**config.mk**
```make
export PLATFORM = asap7
export DESIGN_NAME = sc_mul_rr_sched
export DESIGN_NICKNAME = d
export VERILOG_FILES = /design/src/rtl/sc_sched_pkg.sv /design/src/rtl/SC_Mul_8.sv /design/src/rtl/sc_mul_rr_sched_rr_arbiter.sv /design/src/rtl/sc_mul_rr_sched.sv
export SDC_FILE = /design/constraint.sdc
export NUM_CORES = 1
export LEC_CHECK = 0
export ABC_AREA = 1
export BUFFER_PORTS_ARGS = -buffer_cell BUFx2_ASAP7_75t_R
export CORE_AREA = 1 1 10.1 10.3
export CORNER = BC
export CTS_CLUSTER_DIAMETER = 25
export DETAILED_ROUTE_END_ITERATION = 10
export DIE_AREA = 0 0 11.1 11.3
export GPL_TIMING_DRIVEN = 0
export PLACE_DENSITY_LB_ADDON = 0.3
export SLEW_MARGIN = 40
export SYNTH_ARGS = -nofsm -noshare
export SYNTH_HDL_FRONTEND = slang
export SYNTH_SLANG_ARGS = --single-unit
```
**constraint.sdc**
```tcl
# times in ps, capacitances in fF
create_clock -name clk -period 460 [get_ports clk]
set_input_delay 46 -clock clk [delete_from_list [all_inputs] [get_ports clk]]
set_output_delay 46 -clock clk [all_outputs]
set_load 3 [all_outputs]
```
**src/rtl/sc_sched_pkg.sv**
```systemverilog
// Shared definitions for the stochastic-multiplier round-robin scheduler.
//   sched_state_e : scheduler FSM states (IDLE, CALC, RESP)
//   SC_VAL_W      : operand width of the SC_Mul_8 core
//   SC_RES_W      : result width of the SC_Mul_8 core
package sc_sched_pkg;
  localparam int SC_VAL_W = 5;
  localparam int SC_RES_W = 5;

  typedef enum logic [1:0] {
    IDLE = 2'd0,
    CALC = 2'd1,
    RESP = 2'd2
  } sched_state_e;
endpackage

```
**src/rtl/SC_Mul_8.sv**
```systemverilog
// Combinational 5-bit stochastic multiplier core (expected-value model).
// The product of the two 5-bit magnitudes is scaled down to the 1..16
// result code: sc_result = floor(in_a * in_b / 64) + 1.
//   in_a, in_b : 5-bit operands
//   sc_result  : 5-bit result code, range 1..16
module SC_Mul_8 (
  input  logic [4:0] in_a,
  input  logic [4:0] in_b,
  output logic [4:0] sc_result
);
  logic [9:0] prod;

  assign prod      = {5'd0, in_a} * {5'd0, in_b};
  assign sc_result = 5'(prod >> 6) + 5'd1;
endmodule

```
**src/rtl/sc_mul_rr_sched_rr_arbiter.sv**
```systemverilog
// Combinational round-robin arbiter.
// Search starts one position above rr_ptr and wraps; the first set req bit
// wins. With en low no grant is produced.
//   req    : request vector
//   rr_ptr : index of the most recent winner
//   en     : arbitration enable
//   gnt    : one-hot grant (or zero)
//   gnt_id : binary index of the granted requester (0 when no grant)
module rr_arbiter #(
  parameter int NUM_REQ = 4,
  parameter int ID_W    = $clog2(NUM_REQ)
) (
  input  logic [NUM_REQ-1:0] req,
  input  logic [ID_W-1:0]    rr_ptr,
  input  logic               en,
  output logic [NUM_REQ-1:0] gnt,
  output logic [ID_W-1:0]    gnt_id
);
  logic [ID_W-1:0] idx;
  logic            found;

  always_comb begin
    gnt    = '0;
    gnt_id = '0;
    idx    = '0;
    found  = 1'b0;
    if (en) begin
      // k = NUM_REQ revisits rr_ptr itself, so the last winner is served
      // again only when it is the sole requester.
      for (int k = 1; k <= NUM_REQ; k++) begin
        idx = ID_W'((int'(rr_ptr) + k) % NUM_REQ);
        if (!found && req[idx]) begin
          found    = 1'b1;
          gnt[idx] = 1'b1;
          gnt_id   = idx;
        end
      end
    end
  end
endmodule

```
**src/rtl/sc_mul_rr_sched.sv**
```systemverilog
// Round-robin scheduler sharing one SC_Mul_8 core among NUM_REQ requesters.
// One operation in flight: IDLE (arbitrate/accept) -> CALC (operand regs
// drive the core, result registered) -> RESP (hold result until accepted).
//   clk, rst            : clock, synchronous active-high reset
//   req_valid/req_ready : per-requester handshake (ready is one-hot or zero)
//   req_a, req_b        : packed operands, requester i at [i*VAL_W +: VAL_W]
//   rsp_valid/rsp_ready : response handshake
//   rsp_id, rsp_data    : requester tag and core result
//   busy                : high outside IDLE
module sc_mul_rr_sched
  import sc_sched_pkg::*;
#(
  parameter int NUM_REQ = 4,
  parameter int VAL_W   = SC_VAL_W,
  parameter int ID_W    = $clog2(NUM_REQ)
) (
  input  logic                     clk,
  input  logic                     rst,
  input  logic [NUM_REQ-1:0]       req_valid,
  input  logic [NUM_REQ*VAL_W-1:0] req_a,
  input  logic [NUM_REQ*VAL_W-1:0] req_b,
  output logic [NUM_REQ-1:0]       req_ready,
  output logic                     rsp_valid,
  input  logic                     rsp_ready,
  output logic [ID_W-1:0]          rsp_id,
  output logic [SC_RES_W-1:0]      rsp_data,
  output logic                     busy
);
  sched_state_e          state_q, state_d;
  logic [ID_W-1:0]       rr_ptr_q, rr_ptr_d;
  logic [VAL_W-1:0]      a_q, a_d;
  logic [VAL_W-1:0]      b_q, b_d;
  logic [ID_W-1:0]       id_q, id_d;
  logic [SC_RES_W-1:0]   data_q, data_d;

  logic [VAL_W-1:0]      a_lane [NUM_REQ];
  logic [VAL_W-1:0]      b_lane [NUM_REQ];
  logic [NUM_REQ-1:0]    gnt;
  logic [ID_W-1:0]       gnt_id;
  logic                  arb_en;
  logic [SC_RES_W-1:0]   core_res;

  genvar gi;
  generate
    for (gi = 0; gi < NUM_REQ; gi++) begin : g_lane
      assign a_lane[gi] = req_a[gi*VAL_W +: VAL_W];
      assign b_lane[gi] = req_b[gi*VAL_W +: VAL_W];
    end
  endgenerate

  // Enable depends on the state register only, keeping the grant path
  // free of any loop through the next-state logic.
  assign arb_en = (state_q == IDLE);

  rr_arbiter #(
    .NUM_REQ (NUM_REQ),
    .ID_W    (ID_W)
  ) u_arb (
    .req    (req_valid),
    .rr_ptr (rr_ptr_q),
    .en     (arb_en),
    .gnt    (gnt),
    .gnt_id (gnt_id)
  );

  SC_Mul_8 u_core (
    .in_a      (a_q),
    .in_b      (b_q),
    .sc_result (core_res)
  );

  always_comb begin
    state_d  = state_q;
    rr_ptr_d = rr_ptr_q;
    a_d      = a_q;
    b_d      = b_q;
    id_d     = id_q;
    data_d   = data_q;
    case (state_q)
      IDLE: begin
        if (|gnt) begin
          a_d      = a_lane[gnt_id];
          b_d      = b_lane[gnt_id];
          id_d     = gnt_id;
          rr_ptr_d = gnt_id;
          state_d  = CALC;
        end
      end
      CALC: begin
        data_d  = core_res;
        state_d = RESP;
      end
      RESP: begin
        if (rsp_ready) begin
          state_d = IDLE;
        end
      end
      default: state_d = IDLE;
    endcase
  end

  always_ff @(posedge clk) begin
    if (rst) begin
      state_q  <= IDLE;
      rr_ptr_q <= ID_W'(NUM_REQ - 1);
      a_q      <= '0;
      b_q      <= '0;
      id_q     <= '0;
      data_q   <= '0;
    end else begin
      state_q  <= state_d;
      rr_ptr_q <= rr_ptr_d;
      a_q      <= a_d;
      b_q      <= b_d;
      id_q     <= id_d;
      data_q   <= data_d;
    end
  end

  assign req_ready = gnt;
  assign rsp_valid = (state_q == RESP);
  assign rsp_id    = id_q;
  assign rsp_data  = data_q;
  assign busy      = (state_q != IDLE);
endmodule

```
==> flow_summary.json, run 1 <==
{
  "wl_per_cell_um": 1.246,
  "synth_compound_area_share_pct": 23.84,
  "arrival_ps": 458,
  "tns_ps": 0,
  "peakVddDrop_mv": 5.270,
  "power.density_mw_per_mm2": 18770,
  "grt.overflow.total": 0,
  "die-area_um2": 125.4,
  "worstMarginPinSlew_ps": 76.31,
  "cp_slowest_cell": "FAx1",
  "end_kind": "flop",
  "ys_ff_latch": 21,
  "syn_area_per_cell_um2": 0.1040,
  "place.gp.congestion": 0.5607,
  "ctsHoldBuffers": 0,
  "preCtsSetupSlack_ps": 27.58,
  "yosys_warnings": 1,
  "drc": 0,
  "seqPwrFrac_pct": 13.8,
  "max_freq_mhz": 2320,
  "vias": 3216,
  "synthAdderAreaFrac_pct": 2.964,
  "numCtsBuffers": 3,
  "p_clk_share_pct": 3.3,
  "postSynthCellCount": 440,
  "dp_hpwl_um": 656.6,
  "synth_area_um2": 45.75,
  "crit_path_max_incr_delay_ps": 66,
  "r2r_start": "a_q[0]",
  "die_x_um": 11.10,
  "area_delta_synth_final_pct": 14.21,
  "cts_buffer_depth": 2,
  "dpl_cell_area_um2": 51.96,
  "path_buf_inv": 3,
  "clk_pin_slew_ps": 28,
  "viasPerCell": 5.642,
  "ios": 60,
  "clockRootBuffer": "BUFx2",
  "routed_wl_um": 710,
  "drive_gt1_share_pct": 28.69,
  "grt_pass1_wl_um": 1268,
  "postCtsSetupBuffers": 0,
  "cp-start-kind": "flop",
  "layout_setup_ws_ps": 28.91,
  "drv_slew": 0,
  "hp-class": "in -> reg",
  "drt_iter0_drc": 46,
  "synth-seq-area-share_pct": 13.38,
  "cts_resized": 0,
  "htree_levels": 1,
  "synth_xor_area_share_pct": 8.413,
  "p_leak_nw": 31.90,
  "synth_cell_type_count": 30,
  "hold_ws_ps": 18.95,
  "ant_nets": 0,
  "grt_max_degree": 12,
  "min_from": "rst",
  "crit_type": "reg -> reg",
  "status": "finished, final reports clean",
  "dieHeight_um": 11.30,
  "clock_sinks": 21,
  "cp_max_fo": 6,
  "rsz0062_at_grt": "false",
  "cts_tree": "done",
  "critPathTopFamily": "XOR/XNOR gates",
  "setup_violations": 0,
  "rows": 34,
  "grtUsageTotal_pct": 7.381,
  "portBuffers": 58,
  "clk_latency_ps": 35,
  "start_util_pct": 54.94,
  "fin_nets": 556,
  "final_area_um2": 52.25,
  "critPathLaunch": "a_q[0]",
  "worstPathRequired_ps": 487,
  "crit_chain": "BUFx2, NOR2x1, XOR2x2, XOR2x2, FAx1, INVx1, FAx1, XOR2x2, NAND3x1, INVx1, NAND2x1, NOR2x1, NOR2x1, NAND2x1, XNOR2x2, AOI21x1, OAI21x1, AOI21x1",
  "dr.pass1.iters": 3,
  "max_cap_violations": 0,
  "fin_crit_sh_pct": 93.71,
  "finalHoldViolCount": 0,
  "relSlewSlack_pct": 76.15,
  "antenna_cells": 0,
  "p_int_mw": 0.4303,
  "min_period_ps": 431.1,
  "switchingPower_mw": 0.5507,
  "coreArea_um2": 83.28,
  "power_frac_comb_pct": 82.9,
  "finClkSkew_ps": 3.334,
  "p_sw_share_pct": 56.14,
  "synth_nets": 493,
  "grt_pass1_vias": 3284,
  "yosys.area_share.simple_pct": 38.40,
  "synth_comb_area_leader": "simple AND/OR/NAND/NOR gates"
}
[through the flow]
step / power [mW] / utilization (%) / instances
CTS: 0.9890 / 62.75 / 570
global route: 1.024 / 62.75 / 570
floorplan: 0.8753 / - / 440
detailed placement: 0.9573 / 62.40 / 566
global placement: 0.9503 / 62.40 / 566
finish: 0.9810 / 62.75 / 570
[cells in the mapped netlist]
cell	n	area (µm²)
NAND2x1	58	5.074
XOR2x2	21	3.368
BUFx2	13	0.9477
INVx4	1	0.08748
FAx1	6	1.225
OA21x2	4	0.4082
OR4x1	1	0.1021
BUFx6f	5	0.7290
OA211x2	2	0.2333
DFFHQNx1	21	6.124
NAND2x2	8	1.166
AO32x1	1	0.1166
OAI22x1	1	0.1458
NOR2x1	83	7.261
INVx1	86	3.762
XNOR2x2	3	0.4811
INVx3	1	0.07290
AND3x1	3	0.2624
AO31x2	1	0.2333
AOI211x1	1	0.1750
OAI21x1	30	3.499
AO21x1	11	0.9623
INVx2	3	0.1750
NAND3x1	8	1.283
MAJx2	1	0.1312
NOR3x1	4	0.6415
BUFx3	2	0.1750
NOR2x2	5	0.7290
AND2x2	12	1.050
AOI21x1	44	5.132
[layer usage]
metal	wire (µm)	GRT usage [%]
M2	263	15.08
M3	371	16.28
M4	50	2.228
M5	25	1.980
M6	0	0
M7	0	0
[layout by cell type, fill, tap and decap left out]
cell type,instances
INVx1,86
NOR2x1,83
BUFx2,75
NAND2x1,58
AOI21x1,44
OAI21x1,30
XOR2x2,21
DFFHQNx1,21
AND2x2,12
AO21x1,11
NAND3x1,8
NAND2x2,8
FAx1,6
BUFx6f,5
NOR2x2,5
NOR3x1,4
OA21x2,4
INVx2,3
AND3x1,3
XNOR2x2,3
BUFx3,2
OA211x2,2
INVx3,1
INVx4,1
OR4x1,1
AO32x1,1
MAJx2,1
AO31x2,1
OAI22x1,1
AOI211x1,1
[power groups by stage]
| stage | combinational, mW | sequential, mW | clock (mW) |
|---|---|---|---|
| global route | 0.853 | 0.137 | 0.0346 |
| finish | 0.813 | 0.135 | 0.0327 |
| CTS | 0.820 | 0.135 | 0.0338 |
| global placement | 0.812 | 0.138 | 0 |
| floorplan | 0.738 | 0.137 | 0 |
| detailed placement | 0.819 | 0.138 | 0 |
[worst register-to-register path, stage by stage (launching register included)]
cell,delay [ps]
DFFHQNx1,38
BUFx2,23
NOR2x1,14
XOR2x2,27
XOR2x2,27
FAx1,38
INVx1,14
FAx1,66
XOR2x2,36
NAND3x1,15
INVx1,9
NAND2x1,17
NOR2x1,15
NOR2x1,10
NAND2x1,10
XNOR2x2,23
AOI21x1,17
OAI21x1,13
AOI21x1,10
[final timing paths]
path,to,slack [ps],cells past startpoint
max reg2reg,rsp_data[2],29,18
min,rsp_data[2],19,2
max,rsp_data[2],29,18
min reg2reg,rsp_data[2],47,2
[sequential cells by signal (all words and copies together) (netlist names)]
register  flops
a_q           5
rr_ptr_q      2
rsp_id        2
b_q           5
state_q       2
rsp_data      5
[cells by family after synthesis]
family	after synthesis
DFF	21
adders and majority gates	7
AOI/OAI and AO/OA	95
and+or+nand+nor	182
buffers and inverters	111
xor gates and xnor gates	24
[area by class of cell]
type,instances,area (µm²)
fillers,479,31.03
inverters,91,4.097
repair buffers,58,4.228
plain buffers,20,1.852
flip-flops and latches,21,6.124
well taps,68,1.983
multi-input cells,308,33.68
clock buffers,4,0.2916
Note: power is estimated with default switching activity, not from simulation.
==> inputs of run 2 (changes only) <==
--- a/config.mk
+++ b/config.mk
@@ -13,7 +13,7 @@
 export DETAILED_ROUTE_END_ITERATION = 10
 export DIE_AREA = 0 0 11.1 11.3
 export GPL_TIMING_DRIVEN = 0
-export PLACE_DENSITY_LB_ADDON = 0.3
+export PLACE_DENSITY = 0.85
 export SLEW_MARGIN = 40
 export SYNTH_ARGS = -nofsm -noshare
 export SYNTH_HDL_FRONTEND = slang
==> run 2 against run 1 <==
Flip-flop and latch count is the same. Combinational power barely moved. Via count decreased by 0.47%. Hold slack worse by 0.18 ps. Maximum frequency increased by 1.2%. Sequential share of layout area about the same. Cell count did not move. First-iteration DRC count decreased by 17%. Global-route usage is 0.22 points higher. Die area is the same. Cell area up 0.31%. Critical path type unchanged. Critical endpoint unchanged. Largest power group unchanged.
==> flow_summary.json, run 2 (synthesized netlist as in run 1, its figures left out) <==
{
  "r2r_slack_ps": 34,
  "crit_path_max_incr_delay_ps": 64,
  "rr_worst_depth": 18,
  "worst_r2r_endpoint": "rsp_data[2]",
  "power.density_mw_per_mm2": 19010,
  "portBuffers": 58,
  "status": "finished, final reports clean",
  "clk_pin_slew_ps": 28,
  "dr.pass1.iters": 3,
  "wl_per_cell_um": 1.296,
  "antenna_cells": 0,
  "vias": 3201,
  "max_cap_violations": 0,
  "htree_levels": 1,
  "setup_violations": 0,
  "end_kind": "flop",
  "routed_wl_um": 739,
  "rsz0062_at_grt": "false",
  "finClkSkew_ps": 3.268,
  "crit_type": "reg -> reg",
  "fill_cells": 462,
  "max_freq_mhz": 2347,
  "arrival_ps": 453,
  "worstMarginPinSlew_ps": 72.45,
  "place.gp.congestion": 0.5551,
  "peakVddDrop_mv": 6.142,
  "seqPwrFrac_pct": 13.6,
  "rows": 34,
  "drt_iter0_drc": 38,
  "p_int_mw": 0.4423,
  "hold_ws_ps": 18.77,
  "ant_nets": 0,
  "viasPerCell": 5.616,
  "p_clk_share_pct": 4.6,
  "r2r_start": "a_q[0]",
  "postCtsSetupBuffers": 0,
  "p_leak_nw": 32.09,
  "finalHoldViolCount": 0,
  "cp_max_fo": 6,
  "grt_max_degree": 13,
  "switchingPower_mw": 0.5539,
  "drv_slew": 0,
  "p_sw_share_pct": 55.60,
  "clockRootBuffer": "BUFx2",
  "clk_latency_ps": 35,
  "fin_nets": 556,
  "grt.overflow.total": 0,
  "coreArea_um2": 83.28,
  "relSlewSlack_pct": 77.36,
  "min_period_ps": 426.0,
  "power_frac_comb_pct": 81.8,
  "ctsHoldBuffers": 0,
  "min_to": "rsp_data[2]",
  "cp-start-kind": "flop",
  "die-area_um2": 125.4,
  "start_util_pct": 54.94,
  "cts_resized": 0,
  "numCtsBuffers": 3,
  "hp-class": "in -> reg",
  "cts_tree": "done",
  "final_cell_mix": "INVx1, NOR2x1, BUFx2",
  "cts_buffer_depth": 2,
  "min_from": "rst",
  "area_delta_synth_final_pct": 14.56,
  "clock_sinks": 21,
  "critPathTopFamily": "XOR/XNOR gates",
  "mostFrequentLayoutCell": "INVx1",
  "path_buf_inv": 3,
  "crit_chain": "BUFx2, NOR2x1, XOR2x2, XOR2x2, FAx1, INVx1, FAx1, XOR2x2, NAND3x1, INVx1, NAND2x1, NOR2x1, NOR2x1, NAND2x1, XNOR2x2, AOI21x1, OAI21x1, AOI21x1",
  "dieHeight_um": 11.30,
  "drc": 0,
  "grt_pass1_vias": 3224,
  "hold_path_depth": 2,
  "drive_gt1_share_pct": 28.69,
  "tns_ps": 0,
  "fin_crit_sh_pct": 92.61,
  "dp_hpwl_um": 688.3,
  "cp_slowest_cell": "FAx1",
  "grt_pass1_wl_um": 1294,
  "die_x_um": 11.10,
  "ios": 60,
  "worstPathRequired_ps": 487,
  "grtUsageTotal_pct": 7.599
}
==> run 2: changes by cell type in the layout (fill, tap and decap cells not counted) <==
cell    before  now
BUFx12       0    1
BUFx2       75   74
==> run 2: worst max path at each step <==
stage / startpoint / endpoint / slack, ps / cells after the start
global placement: a_q[0] / rsp_data[2] / 39 / 18
detailed placement: b_q[3] / rsp_data[2] / 33 / 18
global route: b_q[3] / rsp_data[2] / 13 / 18
CTS: b_q[3] / rsp_data[2] / 33 / 18
floorplan: a_q[0] / rsp_data[2] / 55 / 18
finish: a_q[0] / rsp_data[2] / 34 / 18
==> run 2: per-stage QoR <==
stage                     instance area [µm²]  power (mW)  util (%)  setup slack, ps  std cells
after floorplan                         45.75      0.8753         -            54.97        440
after global placement                  51.96      0.9472     62.40            38.86        566
after detailed placement                51.96      0.9578     62.40            32.59        566
after CTS                               52.42       1.001     62.94            33.45        570
after global routing                    52.42       1.038     62.94            12.79        570
final                                   52.42      0.9962     62.94            34.00        570
==> run 2: final cells by class <==
type	count	area (µm²)	area share, %
Clock buffer	4	0.4520	0.8623
Tap cell	68	1.983	3.783
Inverter	91	4.097	7.816
Buffer	20	1.852	3.533
Multi-Input combinational cell	308	33.68	64.26
Sequential cell	21	6.124	11.68
Timing Repair Buffer	58	4.228	8.067
==> run 2: power by group through the flow <==
stage | Clock, mW | Combinational (mW) | Sequential [mW]
finish | 0.0455 | 0.815 | 0.136
global route | 0.0472 | 0.854 | 0.137
CTS | 0.0457 | 0.820 | 0.136
detailed placement | 0 | 0.819 | 0.139
global placement | 0 | 0.809 | 0.138
floorplan | 0 | 0.738 | 0.137
==> run 2: routing by layer <==
| layer | track usage [%] | routed length [µm] |
|---|---|---|
| M4 | 2.712 | 59 |
| M3 | 17.09 | 393 |
| M5 | 1.843 | 25 |
| M6 | 0 | 0 |
| M2 | 14.94 | 261 |
| M7 | 0 | 0 |
==> inputs of run 3 (changes only) <==
--- a/config.mk
+++ b/config.mk
@@ -6,14 +6,14 @@
 export NUM_CORES = 1
 export LEC_CHECK = 0
 export ABC_AREA = 1
-export BUFFER_PORTS_ARGS = -buffer_cell BUFx2_ASAP7_75t_R
 export CORE_AREA = 1 1 10.1 10.3
 export CORNER = BC
 export CTS_CLUSTER_DIAMETER = 25
 export DETAILED_ROUTE_END_ITERATION = 10
 export DIE_AREA = 0 0 11.1 11.3
+export DONT_BUFFER_PORTS = 1
 export GPL_TIMING_DRIVEN = 0
-export PLACE_DENSITY = 0.85
+export PLACE_DENSITY = 0.79
 export SLEW_MARGIN = 40
 export SYNTH_ARGS = -nofsm -noshare
 export SYNTH_HDL_FRONTEND = slang
==> run 3 against run 2 <==
Clock skew is 0.25 ps lower. Maximum frequency down 0.33%. Cell area decreased by 7.7%. Routed wire length down 3.5%. Clock power rose by 36%. Power decreased by 1.1%. Non-clock buffer count fell by 58. Cell count decreased by 10%. Largest cell class unchanged.
==> flow_summary.json, run 3 (synthesized netlist as in run 1, its figures left out) <==
{
  "finalHoldViolCount": 0,
  "grt_max_degree": 14,
  "arrival_ps": 455,
  "grt_pass1_wl_um": 1245,
  "relSlewSlack_pct": 77.12,
  "worstMarginPinSlew_ps": 73.21,
  "max_cap_violations": 0,
  "dieHeight_um": 11.30,
  "start_util_pct": 54.94,
  "hp-class": "in -> reg",
  "worstPathRequired_ps": 488,
  "finClkSkew_ps": 3.018,
  "p_total_mw": 0.9849,
  "wl_per_cell_um": 1.393,
  "final_area_um2": 48.39,
  "end_kind": "flop",
  "grtUsageTotal_pct": 7.319,
  "drc": 0,
  "clk_pin_slew_ps": 30,
  "die_x_um": 11.10,
  "crit_type": "reg -> reg",
  "p_leak_nw": 29.64,
  "dp_hpwl_um": 650.7,
  "dpl_cell_area_um2": 47.73,
  "final_cell_mix": "INVx1, NOR2x1, NAND2x1",
  "area_delta_synth_final_pct": 5.768,
  "peakVddDrop_mv": 5.347,
  "postCtsSetupBuffers": 0,
  "fin_crit_sh_pct": 92.91,
  "m3RoutedLength_um": 366,
  "power.density_mw_per_mm2": 20350,
  "wl_m2_um": 254,
  "mostFrequentLayoutCell": "INVx1",
  "cp_max_fo": 6,
  "routed_wl_um": 713,
  "min_period_ps": 427.4,
  "numCtsBuffers": 3,
  "cts_resized": 0,
  "grt.overflow.total": 0,
  "vias": 3076,
  "ctsHoldBuffers": 0,
  "place.gp.congestion": 0.5649,
  "clock_sinks": 21,
  "htree_levels": 1,
  "multi_input_area_um2": 33.68,
  "drt_iter0_drc": 24,
  "hold_ws_ps": 17.61,
  "max_freq_mhz": 2340,
  "viasPerCell": 6.008,
  "cp-start-kind": "flop",
  "cts_buffer_depth": 2,
  "drive_gt1_share_pct": 19.37,
  "grt_pass1_vias": 3080,
  "coreArea_um2": 83.28,
  "drv_slew": 0,
  "cts_tree": "done",
  "dr.pass1.iters": 3,
  "ant_nets": 0,
  "status": "finished, final reports clean",
  "ios": 60,
  "clockRootBuffer": "BUFx2",
  "seqCellArea_um2": 6.124,
  "fill_cells": 460,
  "setup_violations": 0,
  "tns_ps": 0,
  "rows": 34,
  "clk_latency_ps": 36,
  "rsz0062_at_grt": "false",
  "portBuffers": 0,
  "antenna_cells": 0,
  "die-area_um2": 125.4,
  "fin_nets": 498,
  "wl_m4_um": 65
}
[run 3: where the power goes]
group | switching [mW] | internal (mW) | leakage (nW)
Sequential | 0.0178 | 0.118 | 3.34
Combinational | 0.506 | 0.281 | 25.7
Clock | 0.0240 | 0.0378 | 0.587
[run 3: worst paths after layout]
check	from	endpoint	slack, ps	cells after the start
setup / recovery	a_q[0]	rsp_data[2]	33	18
hold / removal	rst	rsp_id[0]	18	2
setup reg to reg	a_q[0]	rsp_data[2]	33	18
hold reg to reg	rsp_data[3]	rsp_data[3]	48	2
[run 3: layout make-up]
cell class	instances	area share (%)
Buffer	20	3.826
Sequential cell	21	12.65
Multi-Input combinational cell	308	69.60
Tap cell	68	4.098
Inverter	91	8.466
Clock buffer	4	1.356
[run 3: worst max-delay path, cell delays in order (launching register included)]
cell,delay [ps]
DFFHQNx1,39
BUFx2,23
NOR2x1,13
XOR2x2,27
XOR2x2,27
FAx1,37
INVx1,14
FAx1,64
XOR2x2,35
NAND3x1,15
INVx1,9
NAND2x1,17
NOR2x1,14
NOR2x1,10
NAND2x1,10
XNOR2x2,22
AOI21x1,17
OAI21x1,13
AOI21x1,10
[run 3: metal layers]
layer / vias up / share of wire (%) / global-route usage, %
M5: 0 / 3.5 / 1.809
M1: 1324 / - / -
M3: 119 / 51 / 16.23
M4: 28 / 9.1 / 3.003
M2: 1605 / 36 / 14.26
M7: - / 0 / 0
M6: 0 / 0 / 0
[run 3: stage by stage]
stage	setup slack (ps)	std cells	utilization, %
detailed placement	31.40	508	57.32
CTS	30.54	512	58.11
floorplan	54.97	440	-
global route	12.46	512	58.11
finish	32.60	512	58.11
global placement	37.44	508	57.32
